The PDK used here is IHP SG13G2 with a modified .lib file: the timing, capacitance and power values were changed, while the .lef, .gds and wire RC files are unchanged. All results below are for the modified .lib, and differ from what the original PDK gives.

`config.mk`:
```
export PLATFORM = ihp-sg13g2
export DESIGN_NAME = player_edge_detector
export DESIGN_NICKNAME = d
export VERILOG_FILES = /design/src/rtl/player_pkg.sv /design/src/rtl/edge_band_classifier.sv /design/src/rtl/player_edge_detector.sv
export SDC_FILE = /design/constraint.sdc
export NUM_CORES = 1
export LEC_CHECK = 0
export BUFFER_PORTS_ARGS = -buffer_cell sg13g2_buf_2
export CORE_UTILIZATION = 55
export CTS_CLUSTER_DIAMETER = 50
export CTS_CLUSTER_SIZE = 6
export DETAILED_ROUTE_END_ITERATION = 8
export LIB_FILES = /design/modified/sg13g2_stdcell_typ_1p20V_25C.lib
export PLACE_DENSITY = 0.83
export SKIP_CTS_REPAIR_TIMING = 1
export SYNTH_ARGS = -nofsm -noshare
export SYNTH_HDL_FRONTEND = slang
export SYNTH_SLANG_ARGS = --single-unit
```
`constraint.sdc`:
```
create_clock -name clk -period 3.5 [get_ports clk]
set_input_delay 0.35 -clock clk [delete_from_list [all_inputs] [get_ports clk]]
set_output_delay 0.35 -clock clk [all_outputs]
set_load 0.02 [all_outputs]
```
`src/rtl/player_pkg.sv`:
```
// ---------------------------------------------------------------------------
// player_pkg
// Definitions shared by the player edge detector and the player motion block:
// edge bit positions within a HitEdgeCode, the edge-code type, the offset
// type used for sprite-relative coordinates, and the detector FSM states.
// ---------------------------------------------------------------------------
package player_pkg;

  // Bit positions inside a HitEdgeCode (the motion block decodes the same way).
  localparam int EDGE_LEFT   = 3;
  localparam int EDGE_TOP    = 2;
  localparam int EDGE_RIGHT  = 1;
  localparam int EDGE_BOTTOM = 0;

  typedef logic [3:0] edge_code_t;

  // Sprite-relative pixel offset (raster minus sprite top-left), signed.
  localparam int OFF_W = 12;
  typedef logic signed [OFF_W-1:0] off_t;

  typedef enum logic [1:0] {
    ST_ACCUM  = 2'd0,
    ST_SNAP   = 2'd1,
    ST_REPORT = 2'd2
  } det_state_t;

endpackage

```
`src/rtl/edge_band_classifier.sv`:
```
// ---------------------------------------------------------------------------
// edge_band_classifier
// Purely combinational. Maps a sprite-relative offset to the set of sprite
// edge bands it lies in, and flags whether the offset is inside the sprite.
//   offx_i, offy_i : sprite-relative offset (signed)
//   band_o         : edge mask, bit order per player_pkg EDGE_* constants
//   valid_o        : offset lies inside the SPRITE_W x SPRITE_H box
// Top/bottom bands span the full width; left/right bands exclude the rows
// already owned by top/bottom, so a corner pixel only ever counts as
// top or bottom.
// ---------------------------------------------------------------------------
module edge_band_classifier
  import player_pkg::*;
#(
  parameter int SPRITE_W = 32,
  parameter int SPRITE_H = 32,
  parameter int EDGE_W   = 4
) (
  input  off_t       offx_i,
  input  off_t       offy_i,
  output edge_code_t band_o,
  output logic       valid_o
);

  localparam off_t SW = off_t'(SPRITE_W);
  localparam off_t SH = off_t'(SPRITE_H);
  localparam off_t EW = off_t'(EDGE_W);

  logic in_x;
  logic in_y;
  logic side_y;

  always_comb begin
    // NOTE: every output of a combinational block gets a default first so no
    // path can leave it unassigned and infer a latch.
    band_o  = '0;
    in_x    = (offx_i >= off_t'(0)) && (offx_i < SW);
    in_y    = (offy_i >= off_t'(0)) && (offy_i < SH);
    valid_o = in_x && in_y;
    side_y  = (offy_i >= EW) && (offy_i < (SH - EW));

    band_o[EDGE_TOP]    = (offy_i < EW);
    band_o[EDGE_BOTTOM] = (offy_i >= (SH - EW));
    band_o[EDGE_LEFT]   = side_y && (offx_i < EW);
    band_o[EDGE_RIGHT]  = side_y && (offx_i >= (SW - EW));
  end

endmodule

```
`src/rtl/player_edge_detector.sv`:
```
// ---------------------------------------------------------------------------
// player_edge_detector
// Watches the raster, counts player/brick overlap pixels per sprite edge over
// one frame, folds in screen-border contact, and reports once per frame.
//   clk, resetN   : clock, asynchronous active-low reset
//   startOfFrame  : one-cycle frame-start pulse
//   pixelX/Y      : current raster position (unsigned)
//   playerDR      : player sprite draws this pixel
//   brickDR       : solid tile draws this pixel
//   topLeftX/Y    : player top-left corner (signed)
//   collision     : one-cycle pulse two cycles after startOfFrame if any edge hit
//   HitEdgeCode   : {left, top, right, bottom}, updated once per frame
//   overlapCount  : total overlap pixels of the previous frame (saturating)
// ---------------------------------------------------------------------------
module player_edge_detector
  import player_pkg::*;
#(
  parameter int SPRITE_W = 32,
  parameter int SPRITE_H = 32,
  parameter int EDGE_W   = 4,
  parameter int MIN_HITS = 3,
  parameter int CNT_W    = 8,
  parameter int SCREEN_W = 640,
  parameter int SCREEN_H = 480
) (
  input  logic              clk,
  input  logic              resetN,
  input  logic              startOfFrame,
  input  logic [10:0]       pixelX,
  input  logic [10:0]       pixelY,
  input  logic              playerDR,
  input  logic              brickDR,
  input  logic [10:0]       topLeftX,
  input  logic [10:0]       topLeftY,
  output logic              collision,
  output logic [3:0]        HitEdgeCode,
  output logic [CNT_W-1:0]  overlapCount
);

  localparam logic [CNT_W-1:0] MIN_HITS_C = CNT_W'(MIN_HITS);

  function automatic logic [CNT_W-1:0] sat_inc(input logic [CNT_W-1:0] v);
    return (v == '1) ? v : v + 1'b1;
  endfunction

  // ---------------- stage 1: register hit and sprite-relative offset -------
  logic hit_q;
  off_t offx_q;
  off_t offy_q;

  always_ff @(posedge clk or negedge resetN) begin
    if (!resetN) begin
      hit_q  <= 1'b0;
      offx_q <= '0;
      offy_q <= '0;
    end else begin
      // NOTE: sequential state uses non-blocking assignment so every register
      // samples the pre-edge values regardless of statement order.
      hit_q  <= playerDR & brickDR;
      offx_q <= off_t'({1'b0, pixelX}) - off_t'({topLeftX[10], topLeftX});
      offy_q <= off_t'({1'b0, pixelY}) - off_t'({topLeftY[10], topLeftY});
    end
  end

  // ---------------- stage 2: band classification ---------------------------
  edge_code_t band_mask;
  logic       band_valid;
  logic       hit_valid;

  edge_band_classifier #(
    .SPRITE_W (SPRITE_W),
    .SPRITE_H (SPRITE_H),
    .EDGE_W   (EDGE_W)
  ) u_classifier (
    .offx_i  (offx_q),
    .offy_i  (offy_q),
    .band_o  (band_mask),
    .valid_o (band_valid)
  );

  assign hit_valid = hit_q & band_valid;

  // ---------------- counters, border contact, snapshot value ---------------
  logic [CNT_W-1:0] edge_cnt_q   [4];
  logic [CNT_W-1:0] edge_cnt_inc [4];
  logic [CNT_W-1:0] total_q;
  logic [CNT_W-1:0] total_inc;
  edge_code_t       border;
  edge_code_t       snap_code;
  off_t             tlx_ext;
  off_t             tly_ext;

  assign tlx_ext = off_t'({topLeftX[10], topLeftX});
  assign tly_ext = off_t'({topLeftY[10], topLeftY});

  always_comb begin
    border    = '0;
    snap_code = '0;
    total_inc = hit_valid ? sat_inc(total_q) : total_q;
    for (int i = 0; i < 4; i++) begin
      edge_cnt_inc[i] = (hit_valid && band_mask[i]) ? sat_inc(edge_cnt_q[i])
                                                     : edge_cnt_q[i];
    end

    border[EDGE_LEFT]   = (tlx_ext <= off_t'(0));
    border[EDGE_RIGHT]  = ((tlx_ext + off_t'(SPRITE_W)) >= off_t'(SCREEN_W));
    border[EDGE_TOP]    = (tly_ext <= off_t'(0));
    border[EDGE_BOTTOM] = ((tly_ext + off_t'(SPRITE_H)) >= off_t'(SCREEN_H));

    for (int i = 0; i < 4; i++) begin
      snap_code[i] = (edge_cnt_q[i] >= MIN_HITS_C) | border[i];
    end
  end

  // ---------------- frame FSM with registered outputs ----------------------
  det_state_t       state_q;
  edge_code_t       hit_edge_q;
  logic [CNT_W-1:0] overlap_q;
  logic             collision_q;

  always_ff @(posedge clk or negedge resetN) begin
    if (!resetN) begin
      state_q     <= ST_ACCUM;
      hit_edge_q  <= '0;
      overlap_q   <= '0;
      collision_q <= 1'b0;
      total_q     <= '0;
      // NOTE: the counter array is a handful of flops, not a RAM, so it is
      // reset like any other register.
      for (int i = 0; i < 4; i++) edge_cnt_q[i] <= '0;
    end else begin
      collision_q <= 1'b0;
      case (state_q)
        ST_ACCUM: begin
          // A hit landing on the startOfFrame cycle is still counted here,
          // so the snapshot next cycle sees it.
          total_q <= total_inc;
          for (int i = 0; i < 4; i++) edge_cnt_q[i] <= edge_cnt_inc[i];
          if (startOfFrame) state_q <= ST_SNAP;
        end
        ST_SNAP: begin
          // Counters restart for the new frame; the hit in flight is dropped.
          hit_edge_q <= snap_code;
          overlap_q  <= total_q;
          total_q    <= '0;
          for (int i = 0; i < 4; i++) edge_cnt_q[i] <= '0;
          state_q    <= ST_REPORT;
        end
        ST_REPORT: begin
          collision_q <= (hit_edge_q != '0);
          total_q     <= total_inc;
          for (int i = 0; i < 4; i++) edge_cnt_q[i] <= edge_cnt_inc[i];
          state_q     <= ST_ACCUM;
        end
        default: state_q <= ST_ACCUM;
      endcase
    end
  end

  assign collision    = collision_q;
  assign HitEdgeCode  = hit_edge_q;
  assign overlapCount = overlap_q;

endmodule

```
`ihp-sg13g2_excerpts/config.mk`:
```
# From ihp-sg13g2/config.mk (excerpt)
# The design's config.mk overrides what is set with ?=.
export DONT_USE_CELLS += \
sg13g2_lgcp_1 \
sg13g2_sighold \
sg13g2_slgcp_1 \
sg13g2_dfrbp_2
export IO_PLACER_V ?= Metal2
export IO_PLACER_H ?= Metal3
export MIN_ROUTING_LAYER    ?= Metal2
export MAX_ROUTING_LAYER    ?= Metal5
```
`ihp-sg13g2_excerpts/tech.lef`:
```
# From ihp-sg13g2/lef/sg13g2_tech.lef (excerpt)
LAYER Metal1
  TYPE ROUTING ;
  DIRECTION HORIZONTAL ;
  PITCH 0.42 ;
  WIDTH 0.16 ;
END Metal1
LAYER Metal2
  TYPE ROUTING ;
  DIRECTION VERTICAL ;
  PITCH 0.48 ;
  WIDTH 0.20 ;
END Metal2
LAYER Metal3
  TYPE ROUTING ;
  DIRECTION HORIZONTAL ;
  PITCH 0.42 ;
  WIDTH 0.20 ;
END Metal3
LAYER Metal4
  TYPE ROUTING ;
  DIRECTION VERTICAL ;
  PITCH 0.48 ;
  WIDTH 0.20 ;
END Metal4
LAYER Metal5
  TYPE ROUTING ;
  DIRECTION HORIZONTAL ;
  PITCH 0.42 ;
  WIDTH 0.20 ;
END Metal5
# From ihp-sg13g2/lef/sg13g2_stdcell.lef (excerpt)
SITE CoreSite
  CLASS CORE ;
  SIZE 0.48 BY 3.78 ;
END CoreSite
```
`ihp-sg13g2_excerpts/setRC.tcl`:
```
# From ihp-sg13g2/setRC.tcl (excerpt)
# Resistance in kohm and capacitance in pF, per um of wire. Final timing uses extracted values instead.
set_layer_rc -layer Metal2 -resistance 2.53519E-03 -capacitance 1.69121E-04
set_layer_rc -layer Metal3 -resistance 1.54329E-03 -capacitance 1.82832E-04
set_layer_rc -layer Metal4 -resistance 6.31424E-04 -capacitance 1.66454E-04
set_layer_rc -layer Metal5 -resistance 6.84051E-04 -capacitance 8.57431E-05
set_wire_rc -signal -resistance 2.07259E-03 -capacitance 1.73072E-04
set_wire_rc -clock -resistance 2.48603E-03 -capacitance 1.44812E-04
```
`ihp-sg13g2_excerpts/modified/cells.lib`:
```
/* modified .lib (not the original values) */
/* An excerpt, not the whole library; the values are the modified ones that the flow read. Cells:
   for some kinds of gate, the type with the most total area after synthesis of run 1. Some cells of
   the worst setup path after synthesis of run 1 are included. Some of that path's arcs have their
   delay table, with only the index points near the path's slews and loads. Of an arc's conditions,
   only those that set its delay on the path are kept. Further tables are examples, with their first
   few index points only. Everything else is left out. */
/* /design/modified/sg13g2_stdcell_typ_1p20V_25C.lib (modified) */
library (sg13g2_stdcell_typ_1p20V_25C) {
  delay_model : table_lookup;
  capacitive_load_unit (1,pf);
  leakage_power_unit : "1pW";
  time_unit : "1ns";
  voltage_unit : "1V";
  input_threshold_pct_fall : 50;
  input_threshold_pct_rise : 50;
  nom_voltage : 1.2;
  output_threshold_pct_fall : 50;
  output_threshold_pct_rise : 50;
  slew_lower_threshold_pct_fall : 20;
  slew_lower_threshold_pct_rise : 20;
  slew_upper_threshold_pct_fall : 80;
  slew_upper_threshold_pct_rise : 80;
  power_lut_template (POWER_7x7ds1) {
    variable_1 : input_transition_time;
    variable_2 : total_output_net_capacitance;
  }
  lu_table_template (TIMING_DELAY_7x7ds1) {
    variable_1 : input_net_transition;
    variable_2 : total_output_net_capacitance;
  }
  power_lut_template (passive_POWER_7x1ds1) {
    variable_1 : input_transition_time;
  }
  cell (sg13g2_a21oi_1) {
    area : 9.072;
    cell_leakage_power : 200.335;
    pin (Y) {
      direction : "output";
      function : "!((A1*A2)+B1)";
      max_capacitance : 0.3;
    }
    pin (A1) {
      direction : "input";
      capacitance : 0.00385782;
    }
    pin (A2) {
      direction : "input";
      capacitance : 0.00390335;
    }
    pin (B1) {
      direction : "input";
      capacitance : 0.00368421;
    }
  }
  cell (sg13g2_a21oi_2) {
    area : 14.5152;
    pin (Y) {
      direction : "output";
      function : "!((A1*A2)+B1)";
      max_capacitance : 0.6;
      timing () {
        related_pin : "A1";
        timing_sense : negative_unate;
        timing_type : combinational;
        cell_fall (TIMING_DELAY_7x7ds1) {
          index_1 ("0.174, 0.3294");
          index_2 ("0.001, 0.0468, 0.078");
          values ( \
            "0.0661455, 0.174241, 0.230313", \
            "0.0852374, 0.222111, 0.287449" \
          );
        }
      }
    }
    pin (A1) {
      direction : "input";
      capacitance : 0.00744069;
    }
    pin (A2) {
      direction : "input";
      capacitance : 0.00778276;
    }
    pin (B1) {
      direction : "input";
      capacitance : 0.00721934;
    }
  }
  cell (sg13g2_a221oi_1) {
    area : 14.5152;
    pin (Y) {
      direction : "output";
      function : "!((A1*A2)+(B1*B2)+C1)";
      max_capacitance : 0.3;
      timing () {
        related_pin : "B1";
        timing_sense : negative_unate;
        timing_type : combinational;
        when : "(A1 * !A2 * B2 * !C1)";
        cell_rise (TIMING_DELAY_7x7ds1) {
          index_1 ("0.0186, 0.0966");
          index_2 ("0.001, 0.0234");
          values ( \
            "0.0782572, 0.24291", \
            "0.100126, 0.267279" \
          );
        }
      }
    }
    pin (A1) {
      direction : "input";
      capacitance : 0.00379718;
    }
    pin (A2) {
      direction : "input";
      capacitance : 0.00384316;
    }
    pin (B1) {
      direction : "input";
      capacitance : 0.0037434;
    }
    pin (B2) {
      direction : "input";
      capacitance : 0.00386636;
    }
    pin (C1) {
      direction : "input";
      capacitance : 0.00365555;
    }
  }
  cell (sg13g2_and2_1) {
    area : 9.072;
    cell_leakage_power : 195.406;
    pin (X) {
      direction : "output";
      function : "(A*B)";
      max_capacitance : 0.3;
      timing () {
        related_pin : "A";
        timing_sense : positive_unate;
        timing_type : combinational;
        cell_rise (TIMING_DELAY_7x7ds1) {
          index_1 ("0.0186, 0.0966, 0.174");
          index_2 ("0.001, 0.0234");
          values ( \
            "0.0437563, 0.0891541", \
            "0.0650016, 0.111042", \
            "0.0789433, 0.125529" \
          );
        }
      }
    }
    pin (A) {
      direction : "input";
      capacitance : 0.0033816;
    }
    pin (B) {
      direction : "input";
      capacitance : 0.00337304;
    }
  }
  cell (sg13g2_buf_1) {
    area : 7.2576;
    cell_leakage_power : 189.745;
    pin (X) {
      direction : "output";
      function : "A";
      max_capacitance : 0.3;
      timing () {
        related_pin : "A";
        timing_sense : positive_unate;
        timing_type : combinational;
        cell_rise (TIMING_DELAY_7x7ds1) {
          index_1 ("0.0186, 0.0966");
          index_2 ("0.001, 0.0234");
          values ( \
            "0.0467188, 0.108396", \
            "0.0779958, 0.140274" \
          );
        }
      }
    }
    pin (A) {
      direction : "input";
      capacitance : 0.0026029;
    }
  }
  cell (sg13g2_dfrbpq_1) {
    area : 48.9888;
    cell_leakage_power : 704.512;
    pin (Q) {
      direction : "output";
      function : "IQ";
      max_capacitance : 0.3;
      timing () {
        related_pin : "CLK";
        timing_sense : non_unate;
        timing_type : rising_edge;
        cell_rise (TIMING_DELAY_7x7ds1) {
          index_1 ("0.0186, 0.0966, 0.174");
          index_2 ("0.001, 0.0234, 0.039");
          values ( \
            "0.0922241, 0.130718, 0.156274", \
            "0.114391, 0.153224, 0.178849", \
            "0.129536, 0.168297, 0.193916" \
          );
        }
      }
    }
    pin (CLK) {
      direction : "input";
      capacitance : 0.00279738;
      internal_power () {
        rise_power (passive_POWER_7x1ds1) {
          index_1 ("0.0186, 0.0966, 0.174");
          values ( \
            "0.0101631, 0.00980766, 0.00983195" \
          );
        }
      }
    }
    pin (D) {
      direction : "input";
      capacitance : 0.00143382;
    }
    pin (RESET_B) {
      direction : "input";
      capacitance : 0.00513753;
    }
    ff (IQ,IQN) {
      clear : "RESET_B'";
      clocked_on : "CLK";
      next_state : "D";
    }
  }
  cell (sg13g2_inv_1) {
    area : 5.4432;
    cell_leakage_power : 80.0141;
    pin (Y) {
      direction : "output";
      function : "!(A)";
      max_capacitance : 0.3;
      timing () {
        related_pin : "A";
        timing_sense : negative_unate;
        timing_type : combinational;
        cell_rise (TIMING_DELAY_7x7ds1) {
          index_1 ("0.0186, 0.0966, 0.174");
          index_2 ("0.001, 0.0234");
          values ( \
            "0.0195365, 0.0806521", \
            "0.0378417, 0.12101", \
            "0.0469863, 0.152978" \
          );
        }
      }
    }
    pin (A) {
      direction : "input";
      capacitance : 0.00266673;
    }
  }
  cell (sg13g2_mux2_1) {
    area : 18.144;
    cell_leakage_power : 194.608;
    pin (X) {
      direction : "output";
      function : "(!S*A0)+(S*A1)";
      max_capacitance : 0.3;
      timing () {
        related_pin : "S";
        timing_sense : negative_unate;
        timing_type : combinational;
        when : "(A0 * !A1)";
        cell_fall (TIMING_DELAY_7x7ds1) {
          index_1 ("0.0186, 0.0966, 0.174");
          index_2 ("0.001, 0.0234");
          values ( \
            "0.146923, 0.216965", \
            "0.182312, 0.252277", \
            "0.204862, 0.274702" \
          );
        }
      }
    }
    pin (A0) {
      direction : "input";
      capacitance : 0.00339227;
    }
    pin (A1) {
      direction : "input";
      capacitance : 0.00351922;
    }
    pin (S) {
      direction : "input";
      capacitance : 0.00616138;
    }
  }
  cell (sg13g2_nand2b_1) {
    area : 9.072;
    cell_leakage_power : 174.92;
    pin (Y) {
      direction : "output";
      function : "!(!A_N*B)";
      max_capacitance : 0.3;
    }
    pin (A_N) {
      direction : "input";
      capacitance : 0.00260093;
    }
    pin (B) {
      direction : "input";
      capacitance : 0.00350943;
    }
  }
  cell (sg13g2_nand2b_2) {
    area : 14.5152;
    pin (Y) {
      direction : "output";
      function : "!(!A_N*B)";
      max_capacitance : 0.6;
      timing () {
        related_pin : "A_N";
        timing_sense : positive_unate;
        timing_type : combinational;
        cell_fall (TIMING_DELAY_7x7ds1) {
          index_1 ("0.0186, 0.0966");
          index_2 ("0.001, 0.0468, 0.078");
          values ( \
            "0.0783186, 0.175057, 0.237126", \
            "0.11382, 0.210767, 0.272916" \
          );
        }
      }
    }
    pin (A_N) {
      direction : "input";
      capacitance : 0.00255163;
    }
    pin (B) {
      direction : "input";
      capacitance : 0.00651417;
    }
  }
  cell (sg13g2_nor2_1) {
    area : 7.2576;
    cell_leakage_power : 85.4112;
    pin (Y) {
      direction : "output";
      function : "!(A+B)";
      max_capacitance : 0.3;
      timing () {
        related_pin : "A";
        timing_sense : negative_unate;
        timing_type : combinational;
        cell_rise (TIMING_DELAY_7x7ds1) {
          index_1 ("0.0186, 0.0966");
          index_2 ("0.001, 0.0234");
          values ( \
            "0.0310414, 0.127959", \
            "0.0485518, 0.15099" \
          );
        }
      }
      internal_power () {
        related_pin : "B";
        rise_power (POWER_7x7ds1) {
          index_1 ("0.0186, 0.0966, 0.174");
          index_2 ("0.001, 0.0234");
          values ( \
            "0.00176056, 0.00208986", \
            "0.00169482, 0.00189022", \
            "0.00181627, 0.00187279" \
          );
        }
      }
    }
    pin (A) {
      direction : "input";
      capacitance : 0.00294946;
    }
    pin (B) {
      direction : "input";
      capacitance : 0.00283149;
    }
  }
  cell (sg13g2_o21ai_1) {
    area : 9.072;
    cell_leakage_power : 132.972;
    pin (Y) {
      direction : "output";
      function : "!((A1+A2)*B1)";
      max_capacitance : 0.3;
      timing () {
        related_pin : "A1";
        timing_sense : negative_unate;
        timing_type : combinational;
        cell_rise (TIMING_DELAY_7x7ds1) {
          index_1 ("0.0186, 0.0966");
          index_2 ("0.001, 0.0234, 0.039");
          values ( \
            "0.0621626, 0.207973, 0.307815", \
            "0.0886739, 0.23811, 0.338215" \
          );
        }
      }
    }
    pin (A1) {
      direction : "input";
      capacitance : 0.00364127;
    }
    pin (A2) {
      direction : "input";
      capacitance : 0.00360785;
    }
    pin (B1) {
      direction : "input";
      capacitance : 0.0034664;
    }
  }
  cell (sg13g2_or4_1) {
    area : 14.5152;
    cell_leakage_power : 172.512;
    pin (X) {
      direction : "output";
      function : "(A+B+C+D)";
      max_capacitance : 0.3;
      timing () {
        related_pin : "C";
        timing_sense : positive_unate;
        timing_type : combinational;
        cell_fall (TIMING_DELAY_7x7ds1) {
          index_1 ("0.0186, 0.0966, 0.174");
          index_2 ("0.001, 0.0234, 0.039");
          values ( \
            "0.166238, 0.252877, 0.294672", \
            "0.191865, 0.279143, 0.320768", \
            "0.213231, 0.301363, 0.343039" \
          );
        }
      }
    }
    pin (A) {
      direction : "input";
      capacitance : 0.00266549;
    }
    pin (B) {
      direction : "input";
      capacitance : 0.00257206;
    }
    pin (C) {
      direction : "input";
      capacitance : 0.00253832;
    }
    pin (D) {
      direction : "input";
      capacitance : 0.00245376;
    }
  }
  cell (sg13g2_xnor2_1) {
    area : 14.5152;
    cell_leakage_power : 296.046;
    pin (Y) {
      direction : "output";
      function : "!(A^B)";
      max_capacitance : 0.3;
      timing () {
        related_pin : "A";
        timing_sense : non_unate;
        timing_type : combinational;
        cell_rise (TIMING_DELAY_7x7ds1) {
          index_1 ("0.0186, 0.0966");
          index_2 ("0.001, 0.0234, 0.039");
          values ( \
            "0.0495005, 0.169638, 0.251476", \
            "0.0745634, 0.198911, 0.28108" \
          );
        }
      }
      internal_power () {
        related_pin : "B";
        rise_power (POWER_7x7ds1) {
          index_1 ("0.0186, 0.0966, 0.174");
          index_2 ("0.001, 0.0234, 0.039");
          values ( \
            "0.00572736, 0.00570355, 0.00557361", \
            "0.00548458, 0.00559809, 0.0055705", \
            "0.0054886, 0.00560812, 0.00556853" \
          );
        }
      }
    }
    pin (A) {
      direction : "input";
      capacitance : 0.00787051;
    }
    pin (B) {
      direction : "input";
      capacitance : 0.00712363;
    }
  }
}
```
Results with the modified .lib:
After elaboration in Yosys (flattened, before gate mapping)
Cells that the tools add are included.
- $add $sub $neg: 9
- $mul: 0
- divide/modulo/power cells: 0
- magnitude comparators: 18
- equality and inequality tests: 18
- shift-type cells: 0
- mux-type cells: 15
- bitwise operators: 6
- reduce and logical (&&, ||, !) cells: 19
- operators by type and width (cell ; number):
    2-to-1 mux 8 bit ; 10
    one-hot mux 32 bit (2 select lines) ; 1
    adder 8 x 1 -> 8 bit (second input constant) ; 5
    equality test 8 bit (second input constant) ; 5
    >= comparator 8 x 2 -> 1 bit (second input constant) ; 4
    adder 11 x 7 -> 12 bit (second input constant) ; 2
    >= comparator 12 x 1 -> 1 bit (second input constant) ; 2
    >= comparator 12 x 6 -> 1 bit (second input constant) ; 2
    less-than comparator 12 x 4 -> 1 bit (second input constant) ; 2
    less-than comparator 12 x 7 -> 1 bit (second input constant) ; 2
    subtractor 12 x 11 -> 12 bit ; 2
    less-or-equal comparator 11 x 1 -> 1 bit (second input constant) ; 2
    one-hot mux 8 bit (2 select lines) ; 1
    AND reduction 3 bit ; 5
    >= comparator 12 x 10 -> 1 bit (second input constant) ; 1
    >= comparator 12 x 11 -> 1 bit (second input constant) ; 1
    >= comparator 12 x 4 -> 1 bit (second input constant) ; 1
    less-than comparator 12 x 6 -> 1 bit (second input constant) ; 1
    != test 2 bit (second input constant) ; 6
    logical AND 1 bit ; 10
    != test 2 x 1 -> 1 bit (second input constant) ; 5
    OR 1 bit ; 4
    one-hot mux 2 bit (2 select lines) ; 1
    nonzero test 4 bit ; 1
    other kinds (8) ; 9
- register bits after elaboration: 80
- bits in latches: 0
- bits in writable memories: 0
- memory bits (read-only): 0
- input port bits: 49
- output and inout bits: 13
- memories: 0

Logic depth before layout (Yosys ltp)
Gate-level depths: netlist of run 1.
- depth after elaboration: 7
- gate-level depth with buffers: 9
- mapped depth without buffers: 8

Cells and area by module
From an unflattened synthesis of run 1, not the netlist that was laid out.
- cell total of the unflattened synthesis: 469
- area total of the unflattened synthesis: 7870.9 µm²
- by module, submodules not included (module ; instances ; cells an instance ; area each (µm²) ; seq. area each (µm²)):
    player_edge_detector ; 1 ; 450 ; 7665.8 ; 3919.1
    edge_band_classifier ; 1 ; 19 ; 205.0 ; 0.0

Least setup slack after synthesis of run 1
No wires, ideal clock.
- kind: input-to-reg
- start point: input port pixelX[0]
- end point: register offx_q[11]
- library setup time: 0.072 ns
- arrival: 1.587 ns
- data required time: 3.428 ns
- setup slack: 1.841 ns
- stages on the path: 8
- buffers on the path: 0
- cells stage by stage: nand2b_2 > o21ai_1 > a221oi_1 > or4_1 > a221oi_1 > a21oi_2 > o21ai_1 > mux2_1
- cells in the longest elaborated chain, start to end: 1
- ends and longest elaborated chain (what ; line ; RTL):
    start, declared ; player_edge_detector.sv:29 ; input logic [10:0] pixelX,
    subtractor 12 x 11 -> 12 bit ; player_edge_detector.sv:60 ; offx_q <= off_t'({1'b0, pixelX}) - off_t'({topLeftX[10], topLeftX});
    end signal, assigned ; player_edge_detector.sv:60 ;
    end, declared ; player_edge_detector.sv:48 ; off_t offx_q;
Every way passes these cells.
A chain may end at the register's enable or synchronous reset.

Worst setup path in the final report of run 1
Ends and elaborated chain as after synthesis.

Use of the excerpt's cells after synthesis of run 1
- instances and area (library cell ; number ; area (µm²)):
    dfrbpq_1 ; 76 ; 3723.1
    xnor2_1 ; 32 ; 464.5
    nor2_1 ; 56 ; 406.4
    mux2_1 ; 14 ; 254.0
    nand2b_1 ; 25 ; 226.8
    o21ai_1 ; 22 ; 199.6
    a21oi_1 ; 20 ; 181.4
    a221oi_1 ; 9 ; 130.6
    and2_1 ; 14 ; 127.0
    inv_1 ; 20 ; 108.9
    buf_1 ; 12 ; 87.1
    or4_1 ; 3 ; 43.5
    a21oi_2 ; 1 ; 14.5
    nand2b_2 ; 1 ; 14.5
    other types (13) ; 145 ; 1496.8
    all cells ; 450 ; 7478.9

Cell delays on the worst setup path before layout of run 1
No wires, ideal clock.
- kind: input-to-reg
- arrival at the input port: 0.3500 ns
- arcs (library cell ; arc ; transitions ; slew at the input (ns) ; fanout ; load (pF) ; arc delay (ns)):
    nand2b_2 ; A_N to Y ; fall to fall ; 0.0000 ; 3 ; 0.0107 ; 0.0904
    o21ai_1 ; A1 to Y ; fall to rise ; 0.0439 ; 4 ; 0.0191 ; 0.1897
    a221oi_1 ; A2 to Y ; rise to fall ; 0.2059 ; 1 ; 0.0025 ; 0.1043
    or4_1 ; C to X ; fall to fall ; 0.0701 ; 1 ; 0.0038 ; 0.1938
    a221oi_1 ; B1 to Y ; fall to rise ; 0.0446 ; 2 ; 0.0155 ; 0.1927
    a21oi_2 ; A1 to Y ; rise to fall ; 0.2138 ; 2 ; 0.0114 ; 0.0972
    o21ai_1 ; A1 to Y ; fall to rise ; 0.0686 ; 2 ; 0.0141 ; 0.1660
    mux2_1 ; S to X ; rise to fall ; 0.1628 ; 1 ; 0.0014 ; 0.2030
- arrival: 1.5871 ns
- data required time: 3.4279 ns
- setup slack: 1.8407 ns

Results with the modified .lib:
==> results of run 1 <==
stage by stage:
stage	cell area, sq um	cells	hold slack (ns)
after global routing	8500	538	0.117
final	8500	538	0.132
after detailed placement	8080	517	0.155
after CTS	8500	538	0.124
after floorplan	7480	450	0.145
after global placement	8080	517	0.149
Yosys cell counts (all sizes together):
| cell type | number | area, sq um |
|---|---|---|
| nor3 | 15 | 136 |
| nand3 | 19 | 172 |
| and4 | 5 | 72.6 |
| mux2 | 14 | 254 |
| xnor2 | 32 | 464 |
| or2 | 3 | 27.2 |
| nand4 | 12 | 131 |
| and2 | 14 | 127 |
| buf | 12 | 87.1 |
| dfrbpq | 76 | 3720 |
| or4 | 3 | 43.5 |
| a21oi | 21 | 196 |
| inv | 20 | 109 |
| a22oi | 1 | 10.8 |
| and3 | 6 | 76.2 |
| nor2 | 56 | 406 |
| nand2 | 31 | 225 |
| a21o | 2 | 25.4 |
| a221oi | 9 | 131 |
| xor2 | 22 | 319 |
| nor2b | 12 | 109 |
| o21ai | 22 | 200 |
| nor4 | 13 | 142 |
| nand2b | 26 | 241 |
| nand3b | 4 | 50.8 |
power by group through the flow:
stage	Clock, mW	Sequential (mW)	Combinational, mW
3_5_place_dp	0	1.18	0.170
6_report	0.413	1.17	0.170
5_1_grt	0.456	1.17	0.191
4_1_cts	0.421	1.17	0.170
3_3_place_gp	0	1.18	0.165
2_1_floorplan	0	1.18	0.0963
layout by cell type (no fill, tap or decap), drive strengths merged:
cell,synthesis,final
o21ai,22,22
dfrbpq,76,76
and3,6,6
nand3b,4,4
a221oi,9,9
or2,3,3
nor4,13,13
mux2,14,14
or4,3,3
xnor2,32,32
and4,5,5
nand2,31,31
a21o,2,2
a22oi,1,1
nand3,19,19
a21oi,21,21
buf,12,100
nor3,15,15
nor2,56,56
xor2,22,22
and2,14,14
nand2b,26,26
inv,20,20
nand4,12,12
nor2b,12,12
state kept, by name, indices dropped and copies added (netlist names):
name and cells:
HitEdgeCode 4, collision 1, edge_cnt_q 32, hit_q 1, offx_q 10, offy_q 10, overlapCount 8, state_q 2
total_q 8
layer usage:
| metal | share of wire [%] | track usage, % | vias up |
|---|---|---|---|
| Metal5 | 0 | 0 | - |
| Metal1 | - | - | 1782 |
| Metal3 | 41 | 10.8 | 73 |
| Metal4 | 3.1 | 0 | 0 |
| Metal2 | 56 | 20.0 | 1439 |
layout make-up:
class,instances,area (sq um),area share [%]
multi-input cells,342,3560,41.9
inverters,20,109,1.28
flip-flops and latches,76,3720,43.8
repair buffers,79,684,8.04
clock buffers,21,428,5.04
cell families (layout without fill, tap and decap cells):
logic type,after synthesis,after routing,share of synthesized area (%)
AND/OR/NAND/NOR,219,219,26.2
flip-flops,76,76,49.8
AO/OA/AOI/OAI,55,55,7.52
XOR/XNOR,54,54,10.5
buffers and inverters,32,120,2.62
multiplexers,14,14,3.40
final timing paths:
| check | slack [ns] | depth (start not counted) | from | endpoint |
|---|---|---|---|---|
| worst min register to register | 0.16 | 1 | state_q[1] | state_q[0] |
| min in group asynchronous | 0.19 | 1 | resetN | HitEdgeCode[2] |
| max in group asynchronous | 2.67 | 4 | resetN | offy_q[11] |
| worst min-delay path | 0.13 | 2 | playerDR | hit_q |
| worst max register to register | 2.05 | 8 | offx_q[5] | edge_cnt_q[13] |
| worst max-delay path | 1.92 | 9 | pixelX[0] | offx_q[11] |
worst max-delay path, cell delays in order:
cell and delay (ns):
buf_2 0.05, nand2b_2 0.10, o21ai_1 0.25, a221oi_1 0.14, or4_1 0.21, a221oi_1 0.22, a21oi_2 0.11, o21ai_1 0.18
mux2_1 0.22
==> qor.csv, run 1 <==
metric;value;unit
wire length of the first global-routing pass;20300;microns
Logic pwr share;9.7;%
CTS tree;built;
arrival time worst endpoint;1.83;ns
CTS Root Cell;buf_4;
Post-Route WL;12100;microns
WL Metal2;6710;microns
Slew Viols, Final;0;
crit path launch type;input pin;
Mapped Nets;499;
clk slew on worst S/H paths;0.03;ns
Fillers;646;
number of nets still failing antenna checks after routing;0;
final setup fails;0;
mean post-synth cell area;16.6;sq um
Worst slew margin;89.0;%
Metal4 WL;371;microns
Final min period;1.58;ns
drc violations;0;
sequential share of the synthesized area;49.8;%
post-synth design cell area;7480;sq um
share of post-route cells with drive strength above 1;15.6;%
largest net degree at the start of global routing;17;
count of cell types in the netlist;27;
Tot GR Track Use;7.42;%
I/O pin total;62;
die width;152;microns
status;finished with violations;
Design Power;1.75;mW
Finished Core Util;64.6;%
vias per cell;6.12;
cell count after synthesis;450;
Nets;585;
Worst Path Required;3.76;ns
initial antenna violation count;0;
Num CTS Buffers;17;
Worst VDD drop;4210;uV
max-fanout violation count;1;
Layout area overhead;13.7;%
failing checks;fanout limit;
Final Hold Vio Count;0;
global route total overflow;0;
DR WL/cell;22.4;microns
Skew-Pair Late Insertion Delay;0.33;ns
pwr/cell area;206;nW/um^2
setup TNS;0;ns
f_max;634;MHz
Clk pwr share;23.6;%
Core Region;13200;sq um
Worst Setup Path Type;input pin to flop;
row cnt;30;
via count;3294;
CTS sink count;76;
Metal3 wire len;4980;microns
RSZ-0062 raised after global routing;no;
CP Capture Type;flop;
H-tree level count;4;
Sequential Power Share;66.7;%
chip height;152;microns
Starting Density;56.8;%
Place WS;1.62;ns
dpl hpwl;9690;microns
die area;23000;sq um
number of diodes;0;
crit-path max FO;4;
# Taps;0;
DRT Pass-1 Iters;4;
period utilization;45.1;%
vias in the first global route;3354;
switch share;20.1;%
internal power;1.40;mW
Max Root-Sink Buffers;2;
Syn. warnings;1;
worst min path class;input pin to flop;
DRT iter0 DRCs;196;
placer congestion estimate;0.549;
Final WS setup;1.92;ns
Leak;465;nW
clk_skew;0.00378;ns
Max-Cap Viols;0;
Seq cells post-synth;76;
PortBufs;61;
Net Sw Power;0.351;mW
Worst Tran Pin Value;0.275;ns
Note: power is estimated with default switching activity, not from simulation.
==> run 2, diff against run 1 <==
--- a/config.mk
+++ b/config.mk
@@ -6,12 +6,12 @@
 export NUM_CORES = 1
 export LEC_CHECK = 0
 export BUFFER_PORTS_ARGS = -buffer_cell sg13g2_buf_2
-export CORE_UTILIZATION = 55
+export CORE_UTILIZATION = 52
 export CTS_CLUSTER_DIAMETER = 50
 export CTS_CLUSTER_SIZE = 6
 export DETAILED_ROUTE_END_ITERATION = 8
 export LIB_FILES = /design/modified/sg13g2_stdcell_typ_1p20V_25C.lib
-export PLACE_DENSITY = 0.83
+export PLACE_DENSITY = 0.82
 export SKIP_CTS_REPAIR_TIMING = 1
 export SYNTH_ARGS = -nofsm -noshare
 export SYNTH_HDL_FRONTEND = slang
==> constraint.sdc (replaced) <==
create_clock -name clk -period 1.4 [get_ports clk]
set_input_delay 0.14 -clock clk [delete_from_list [all_inputs] [get_ports clk]]
set_output_delay 0.14 -clock clk [all_outputs]
set_load 0.02 [all_outputs]
Results with the modified .lib:
==> run 2 against run 1 <==
Clock power grew to 2.5 times the previous value. Flip-flop and latch count unchanged. Die area up 4.4%. The flow still finishes with violations (fanout limit). Clock skew is essentially flat. Total power increased to 2.5 times the previous value. Sequential power grew 150%. Sequential share of layout area decreased by 0.98 points. Critical path type is now flop to flop. Non-clock buffer count rose by 19. Via count up 3.3%. Cell area increased by 2.3%. Core utilization down 2.5 points. Critical path depth unchanged.
==> qor.csv, run 2 (synthesized netlist as in run 1, its figures left out) <==
metric;value;unit
status;finished with violations;
failing checks;fanout limit;
Max-Cap Viols;0;
max-fanout violation count;1;
largest net degree at the start of global routing;17;
drc violations;0;
Post-Route WL;12600;microns
I/O pin total;62;
dpl hpwl;9690;microns
placer congestion estimate;0.538;
final setup fails;0;
DRT iter0 DRCs;194;
Nets;604;
largest registers;edge_cnt_q: 32 flops, offx_q: 10 flops, offy_q: 10 flops;
vias per cell;6.11;
CTS Root Cell;buf_4;
Max Root-Sink Buffers;2;
commonest non-fill, non-tap cells in the layout;dfrbpq_1 (76), buf_2 (68), nor2_1 (55);
Final WS setup;0.149;ns
via count;3403;
die area;24000;sq um
number of nets still failing antenna checks after routing;0;
Biggest register;edge_cnt_q;
Slew Viols, Final;0;
Starting Density;53.4;%
worst min path class;input pin to flop;
pwr/cell area;507;nW/um^2
Num CTS Buffers;17;
row cnt;31;
Final Cell Area;8700;sq um
CTS sink count;76;
worst hold start;pixelY[10];
Final min period;1.25;ns
crit path launch type;flop;
DRT Pass-1 Iters;4;
Core Region;14000;sq um
CP Capture Type;flop;
most common cell after layout, fill and taps aside;dfrbpq_1;
RR Startpoint;offx_q[7];
number of diodes;0;
f_max;799;MHz
chip height;155;microns
share of post-route cells with drive strength above 1;16.0;%
CTS tree;built;
max reg flops;32;
period utilization;89.4;%
Worst slew margin;88.8;%
Leak;521;nW
clk_skew;0.00400;ns
setup TNS;0;ns
Layout area overhead;16.3;%
RSZ-0062 raised after global routing;no;
Worst Path Required;1.65;ns
die width;155;microns
Worst VDD drop;6220;uV
DR WL/cell;22.6;microns
wire length of the first global-routing pass;20900;microns
Placed Cells incl. Taps;531;
arrival time worst endpoint;1.50;ns
Final Hold Vio Count;0;
initial antenna violation count;0;
vias in the first global route;3426;
Skew-Pair Late Insertion Delay;0.33;ns
global route total overflow;0;
Worst Setup Path Type;flop to flop;
Design Power;4.41;mW
crit-path max FO;4;
Critical Path Start;offx_q[7];
Worst Tran Pin Value;0.282;ns
H-tree level count;4;
clk slew on worst S/H paths;0.03;ns
Placed Area;8180;sq um
fin cells;557;
# Taps;0;
PortBufs;61;
Tot GR Track Use;7.46;%
Place WS;-0.0639;ns
-- run 2: changes by cell type in the layout (fill, tap and decap cells not counted), sizes merged --
cell and delta:
buf +15, dlygate4sd3 +4
-- run 2: through the flow --
stage	hold slack, ns	utilization, %
5_1_grt	0.00776	62.1
4_1_cts	-0.0980	61.5
6_report	0.0300	62.1
2_1_floorplan	0.145	-
3_3_place_gp	0.151	58.4
3_5_place_dp	0.153	58.4
-- run 2: area by class of cell --
class | instances | area (sq um)
clock buffer | 21 | 428
fill | 703 | 5310
inverter | 20 | 109
multi-input combinational | 342 | 3570
sequential | 76 | 3720
timing repair buffer | 98 | 864
-- run 2: worst max-delay path, stage by stage (launching register included) --
cell and delay, ns:
dfrbpq_1 0.10, nor4_1 0.11, nand4_1 0.11, buf_2 0.11, nor2_1 0.12, nand4_1 0.22
nor2_2 0.10, nand4_1 0.15, xor2_1 0.12, nor2_1 0.04
-- run 2: per-layer routing --
layer	routed length [microns]	up-vias	GRT usage [%]	part of all wire (%)
Metal1	-	1815	-	-
Metal2	6920	1494	19.6	55
Metal3	5170	91	11.2	41
Metal4	499	3	0.0191	4.0
Metal5	21	-	0	0.17
-- run 2: worst paths after layout --
check / endpoint / slack [ns] / depth (start not counted)
max in group asynchronous: edge_cnt_q[17] / 0.98 / 3
min in group asynchronous: total_q[4] / 0.14 / 2
setup reg to reg: edge_cnt_q[13] / 0.15 / 9
hold / removal: offy_q[10] / 0.03 / 3
hold reg to reg: state_q[0] / 0.16 / 1
setup / recovery: edge_cnt_q[13] / 0.15 / 9
-- run 2: where the power goes --
group          internal (mW)  switching, mW
Clock                  0.476          0.565
Combinational          0.154          0.289
Sequential              2.87         0.0492
Total                   3.50          0.903
